`src/rtl/iram_loader_pkg.sv`:
```
// rtl/iram_loader_pkg.sv - shared constants and FSM state encoding for the instruction RAM loader
package iram_loader_pkg;

    localparam int           DEPTH_DEF    = 128;
    localparam int           AW_DEF       = 7;
    localparam logic [7:0]   HDR_BYTE_DEF = 8'hA5;

    typedef enum logic [2:0] {
        ST_IDLE = 3'd0,
        ST_CNT  = 3'd1,
        ST_HI   = 3'd2,
        ST_LO   = 3'd3,
        ST_CKS  = 3'd4,
        ST_ERR  = 3'd5
    } state_t;

endpackage

```
`src/rtl/iram_loader_store.sv`:
```
// rtl/iram_loader_store.sv - DEPTH x 16 instruction store, sync write, async read, sync clear
module iram_loader_store
    import iram_loader_pkg::*;
#(
    parameter int DEPTH = DEPTH_DEF,
    parameter int AW    = AW_DEF
) (
    input  logic          CLK,
    input  logic          RESET,
    input  logic          we,
    input  logic [AW-1:0] waddr,
    input  logic [15:0]   wdata,
    input  logic [AW-1:0] raddr,
    output logic [15:0]   rdata
);

    logic [15:0] mem [DEPTH];

    // Clear every word on reset, otherwise write one word per strobe
    always_ff @(posedge CLK) begin
        if (RESET) begin
            for (int i = 0; i < DEPTH; i++) begin
                mem[i] <= 16'h0000;
            end
        end else if (we) begin
            mem[waddr] <= wdata;
        end
    end

    // Fetch side sees the old word until the write edge has passed
    assign rdata = mem[raddr];

endmodule

```
`src/rtl/iram_loader.sv`:
```
// rtl/iram_loader.sv - byte-stream program loader with checksum and CPU hold control
module iram_loader
    import iram_loader_pkg::*;
#(
    parameter int         DEPTH       = DEPTH_DEF,
    parameter int         AW          = AW_DEF,
    parameter logic [7:0] HDR_BYTE    = HDR_BYTE_DEF,
    parameter int         TIMEOUT_CYC = 1000000
) (
    input  logic        CLK,
    input  logic        RESET,
    input  logic [7:0]  RX_DATA,
    input  logic        RX_VALID,
    input  logic [7:0]  ADDR,
    output logic [15:0] Q,
    output logic        CPU_HOLD,
    output logic        LOAD_DONE,
    output logic        LOAD_ERR
);

    localparam int TW = $clog2(TIMEOUT_CYC + 1);

    state_t        state;
    logic [7:0]    nwords;
    logic [7:0]    wcnt;
    logic [7:0]    hi_byte;
    logic [7:0]    sum;
    logic [TW-1:0] timer;

    logic          in_frame;
    logic          timed_out;
    logic          we;
    logic          addr_unused;

    assign in_frame    = (state == ST_CNT) || (state == ST_HI) ||
                         (state == ST_LO)  || (state == ST_CKS);
    // The last idle cycle of the budget is the one that trips the error
    assign timed_out   = in_frame && !RX_VALID && (timer == TW'(TIMEOUT_CYC - 1));
    assign we          = (state == ST_LO) && RX_VALID;
    assign addr_unused = ADDR[0];

    iram_loader_store #(
        .DEPTH (DEPTH),
        .AW    (AW)
    ) u_store (
        .CLK   (CLK),
        .RESET (RESET),
        .we    (we),
        .waddr (wcnt[AW-1:0]),
        .wdata ({hi_byte, RX_DATA}),
        .raddr (ADDR[AW:1]),
        .rdata (Q)
    );

    // Frame parser: header, count, word bytes, checksum, plus inter-byte timeout
    always_ff @(posedge CLK) begin
        if (RESET) begin
            state     <= ST_IDLE;
            CPU_HOLD  <= 1'b1;
            LOAD_DONE <= 1'b0;
            LOAD_ERR  <= 1'b0;
            nwords    <= 8'd0;
            wcnt      <= 8'd0;
            hi_byte   <= 8'd0;
            sum       <= 8'd0;
            timer     <= '0;
        end else begin
            if (RX_VALID || !in_frame) begin
                timer <= '0;
            end else begin
                timer <= timer + 1'b1;
            end

            case (state)
                ST_IDLE: begin
                    if (RX_VALID && RX_DATA == HDR_BYTE) begin
                        state     <= ST_CNT;
                        CPU_HOLD  <= 1'b1;
                        LOAD_DONE <= 1'b0;
                        LOAD_ERR  <= 1'b0;
                        sum       <= 8'd0;
                        wcnt      <= 8'd0;
                    end
                end
                ST_CNT: begin
                    if (RX_VALID) begin
                        if (RX_DATA == 8'd0 || int'(RX_DATA) > DEPTH) begin
                            state <= ST_ERR;
                        end else begin
                            nwords <= RX_DATA;
                            state  <= ST_HI;
                        end
                    end else if (timed_out) begin
                        state <= ST_ERR;
                    end
                end
                ST_HI: begin
                    if (RX_VALID) begin
                        hi_byte <= RX_DATA;
                        sum     <= sum + RX_DATA;
                        state   <= ST_LO;
                    end else if (timed_out) begin
                        state <= ST_ERR;
                    end
                end
                ST_LO: begin
                    if (RX_VALID) begin
                        sum  <= sum + RX_DATA;
                        wcnt <= wcnt + 8'd1;
                        if (wcnt == nwords - 8'd1) begin
                            state <= ST_CKS;
                        end else begin
                            state <= ST_HI;
                        end
                    end else if (timed_out) begin
                        state <= ST_ERR;
                    end
                end
                ST_CKS: begin
                    if (RX_VALID) begin
                        if (sum + RX_DATA == 8'd0) begin
                            LOAD_DONE <= 1'b1;
                            CPU_HOLD  <= 1'b0;
                        end else begin
                            LOAD_ERR <= 1'b1;
                        end
                        state <= ST_IDLE;
                    end else if (timed_out) begin
                        state <= ST_ERR;
                    end
                end
                ST_ERR: begin
                    LOAD_ERR <= 1'b1;
                    state    <= ST_IDLE;
                end
                default: begin
                    state <= ST_IDLE;
                end
            endcase
        end
    end

endmodule
```
`config.mk`:
```
export PLATFORM = asap7
export DESIGN_NAME = iram_loader
export DESIGN_NICKNAME = d
export VERILOG_FILES = /design/src/rtl/iram_loader_pkg.sv /design/src/rtl/iram_loader_store.sv /design/src/rtl/iram_loader.sv
export SDC_FILE = /design/constraint.sdc
export NUM_CORES = 2
export LEC_CHECK = 0
export BUFFER_PORTS_ARGS = -buffer_cell BUFx2_ASAP7_75t_R
export CORE_MARGIN = 1
export CORE_UTILIZATION = 50
export CORNER = BC
export DETAILED_ROUTE_END_ITERATION = 16
export MAX_ROUTING_LAYER = M5
export PLACE_DENSITY = 0.8
export SYNTH_ARGS = -nofsm -noshare
export SYNTH_HDL_FRONTEND = slang
export SYNTH_HIERARCHICAL = 1
export SYNTH_MINIMUM_KEEP_SIZE = 0
export SYNTH_SLANG_ARGS = --single-unit
```
`constraint.sdc`:
```
# times in ps, capacitances in fF
create_clock -name CLK -period 410 [get_ports CLK]
set_clock_uncertainty 20 [all_clocks]
set_input_delay 82 -clock CLK [delete_from_list [all_inputs] [get_ports CLK]]
set_output_delay 82 -clock CLK [all_outputs]
set_load 2 [all_outputs]
```
==> impl_summary.txt <==
----------------------------------------------------
[Critical path]
  Largest delay contributor family on the critical path ... compound AO/OA/AOI/OAI gates
  CP Data Arrival Time ... roughly 350 ps
  Maximum fanout encountered on the critical timing path ... 20
  Setup Crit Path Kind ... primary input to output port
  Most frequent cell on the critical path ... BUFx12f_ASAP7_75t_R
  Crit path buf inv count ... 5
  Slowest cell on the critical path ... OA33x2_ASAP7_75t_R
  Critical Path Source Type ... primary input
  Critical path cell sequence ... BUFx12f > BUFx12f > BUFx6f > BUFx12f > NAND2x1 > OA211x2 > OA21x2 > OA221x2 > OA33x2 > OA221x2 > BUFx3
  Required time reported for the critical path endpoint ... ~310 ps
  Endpoint kind of the worst setup timing path ... output port
  Slowest cell delay on critical path ... between 30 and 40 ps

[Floorplan]
  Starting utilization of the core area ... 0.503
  Count of boundary I/O pins ... 38
  Num rows ... between 200 and 250
  Die area ... about 3300 um^2
  Vertical die dimension ... roughly 58 um
  Area of the core region ... a little over 3000 um^2
  Die extent in x ... between 50 and 60 um

[Placement]
  DP Wirelength ... approximately 26000 um
  Port buffer count ... 36
  Placer congestion estimate ... 0.710

[Drt]
  Pre-Repair DR Iteration Count ... 6
  Routed wirelength normalized by instance count ... around 3.2 um
  Vias per inst ... between 9 and 10
  Total vias in the final route ... between 100k and 150k
  Number of DRC markers in iteration 0 ... between 3000 and 4000
  Final wirelength ... just under 40000 um
  Remaining number of nets flagged by the antenna check after routing ... 0
  Detailed-route DRC error count ... 0

[STA]
  Final count of negative-setup-slack endpoints ... 16
  Minimum clock period after layout ... between 400 and 500 ps
  Max Transition Viols Final ... 50
  Final Hold Fails ... 0
  Worst slew slack as a fraction of its limit ... -0.109
  Final clock period utilization by the worst path ... 1.10
  Peak Freq ... 2220 MHz
  PnR worst setup slack ... -41.4 ps
  Hold Slack ... 23.0 ps
  Unrepaired setup endpoints after global routing ... yes
  Pin slew with the least headroom to its limit ... around 350 ps

[Clocking]
  CTS tree ... done
  Clock buffer count from CTS ... 102
  TritonCTS Sinks ... 2106
  Post-CTS clock slew at the launch and capture registers of the worst setup and hold paths ... 17 ps
  Clk Tree Root Cell ... BUFx16f_ASAP7_75t_R
  H-tree levels ... 3
  Clock Path Buffers ... 3
  Source-to-sink clock delay at the later pin of the worst-skew pair ... between 90 and 100 ps

[Synthesis]
  Cell Area, Synth ... between 1500 and 2000 um^2
  Synthesized netlist cell count ... about 12000
  Adder and majority gate portion of the synthesized area ... 0.000383
  Area share of xor/xnor cells in the synthesized design ... 0.00267
  Top_reg_cell synth ... DFFHQNx1_ASAP7_75t_R
  Synth Register Bits ... approximately 2100
  Yosys warning total ... 33
  Post-synthesis compound-gate area fraction ... 0.423
  Number of distinct library cells after synthesis ... 49
  Share of synthesized cell area in and, or, nand and nor gates ... 0.0821
  Average instance area after synthesis ... about 0.13 um^2
  Register area share after synthesis ... 0.393
  Proportion of synthesized flip-flops having asynchronous set or reset ... 0
  Net Count, Synth ... 11900
  Dominant combinational cell family by area after synthesis ... compound AO/OA/AOI/OAI gates

[Flow run]
  Number of max-cap violations ... 0

[Final layout]
  Commonest cells after routing, fill and taps aside ... OA21x2_ASAP7_75t_R (2264), DFFHQNx1_ASAP7_75t_R (2106), OAI21x1_ASAP7_75t_R (1776)
  Leading cell type in the layout, fill and taps excluded ... OA21x2_ASAP7_75t_R
  Nets@finish ... between 10000 and 15000
  Area growth from synthesis to final layout ... 4.08%
  Fraction of layout cells with a size suffix above 1 ... 0.376
  Number of diodes added for antenna fixing ... 0

[Pwr]
  Total power ... about 0.016 W
  Max rail drop VDD ... 5.69 mV
  Cell area power density ... between 9000 and 10000 nW/um^2
  Total leakage power ... roughly 1200 nW

[Global routing]
  Wire length of the first global-routing pass ... 56100 um
  Total GRT Usage ... 0.172
  GRT overflow ... 0
  Number of global-route vias before repair ... around 95000
  Pin count of the biggest net entering global routing ... 113

[Outcome]
  Run status ... finished, violations left
  Violated checks ... slew limit, setup timing

[Hold path]
  Tightest Hold Check Type ... primary input to flip-flop

----------------------------------------------------
final timing paths:
check	from	to	slack, ps	depth (start not counted)
setup reg to reg	wcnt[4]$_SDFFE_PP0P_	u_store/mem[93][7]$_SDFFCE_PN0P_	31	6
hold reg to reg	u_store/mem[56][0]$_SDFFCE_PN0P_	u_store/mem[56][0]$_SDFFCE_PN0P_	26	2
hold / removal	RX_VALID	state[2]$_SDFFE_PP0P_	23	5
setup / recovery	ADDR[1]	Q[12]	-41	11
synth_stat cells (3+ instances only):
cell                  instances  area (um^2)
AO33x2_ASAP7_75t_R            3        0.437
AOI21x1_ASAP7_75t_R           8        0.933
NAND2x1_ASAP7_75t_R         731         63.9
OA33x2_ASAP7_75t_R           13         1.90
BUFx4f_ASAP7_75t_R           11         1.28
AO21x1_ASAP7_75t_R          403         35.3
XNOR2x2_ASAP7_75t_R          14         2.25
OAI22x1_ASAP7_75t_R           8         1.17
OR4x1_ASAP7_75t_R            62         6.33
AO31x2_ASAP7_75t_R           26         6.07
OR2x2_ASAP7_75t_R            83         7.26
AOI211x1_ASAP7_75t_R         16         2.80
OA31x2_ASAP7_75t_R            3        0.656
OA221x2_ASAP7_75t_R         108         25.2
NOR2x1_ASAP7_75t_R          354         31.0
AOI221x1_ASAP7_75t_R         28         5.72
DFFHQNx1_ASAP7_75t_R       2106          614
AO32x1_ASAP7_75t_R          344         40.1
MAJx2_ASAP7_75t_R             3        0.394
OA211x2_ASAP7_75t_R         651         75.9
OR3x4_ASAP7_75t_R             4        0.525
OR3x1_ASAP7_75t_R            22         1.92
AND3x1_ASAP7_75t_R           42         3.67
AND2x2_ASAP7_75t_R           91         7.96
BUFx2_ASAP7_75t_R          1209         88.1
AND4x1_ASAP7_75t_R            7        0.714
BUFx3_ASAP7_75t_R           183         16.0
INVx1_ASAP7_75t_R          1020         44.6
NAND2x2_ASAP7_75t_R          20         2.92
OAI21x1_ASAP7_75t_R        1776          207
OR2x4_ASAP7_75t_R             4        0.467
AO221x1_ASAP7_75t_R         171         24.9
OA21x2_ASAP7_75t_R         2264          231
XOR2x2_ASAP7_75t_R           12         1.92
BUFx6f_ASAP7_75t_R           10         1.46
BUFx12f_ASAP7_75t_R           5         1.31
OR5x1_ASAP7_75t_R             5        0.583
registers in the layout, indices dropped and copies added (netlist names):
register / cells
nwords: 8
LOAD_ERR: 1
LOAD_DONE: 1
hi_byte: 8
CPU_HOLD: 1
state: 3
u_store/mem: 2048
sum: 8
wcnt: 8
timer: 20
routing by layer:
metal,wire length (um),GRT usage
M5,880,0.0195
M6,0,-
M2,12900,0.311
M4,5190,0.0260
M3,19400,0.281
M7,0,-
logic make-up (layout without fill, tap and decap cells):
| logic type | after synthesis | after routing |
|---|---|---|
| compound gates | 5830 | 5830 |
| xor+xnor | 26 | 26 |
| fa+ha+maj | 4 | 4 |
| buf+inv | 2441 | 1961 |
| flops | 2106 | 2106 |
| simple gates | 1431 | 1431 |
timing repair:
action / CTS / global route
setup buffers: 11 / 13
cloned: 6 / 3
pin swaps: 27 / 30
hold buffers: 5 / 0
endpoints found under the setup margin: 16 / 16
gates resized for setup: 105 / 30
endpoints found under the hold margin: 22 / 0
layout make-up:
class                           count  area (um^2)
Timing Repair Buffer              749         92.0
Tap cell                          620         18.1
Fill cell                       13500         1480
Inverter                         1023         45.2
Multi-Input combinational cell   7291          794
Sequential cell                  2106          614
Clock inverter                     26         2.76
Clock buffer                      163         58.1
worst min-delay path, delay by kind of cell:
family	cells	cell delay (ps)
buf+inv	2	26
compound gates	2	24
simple gates	1	12
power breakdown:
group | switching, W | internal, W
clock | 0.00283 | 0.00427
combinational | 0.000801 | 0.000460
sequential | 0.0000000813 | 0.00773
stage by stage:
| step | worst slack [ps] | area [um^2] | cells | TNS [ps] | utilization |
|---|---|---|---|---|---|
| 6_report | -41.4 | 1620 | 12000 | -597 | 0.523 |
| 5_1_grt | -45.4 | 1620 | 12000 | -665 | 0.523 |
| 4_1_cts | -31.3 | 1620 | 12000 | -453 | 0.522 |
| 3_5_place_dp | -42.0 | 1550 | 11800 | -606 | 0.500 |
| 3_3_place_gp | -41.8 | 1550 | 11800 | -618 | 0.500 |
| 2_1_floorplan | 25.1 | 1560 | 11800 | 0 | - |
(Power assumes the default switching activity.)
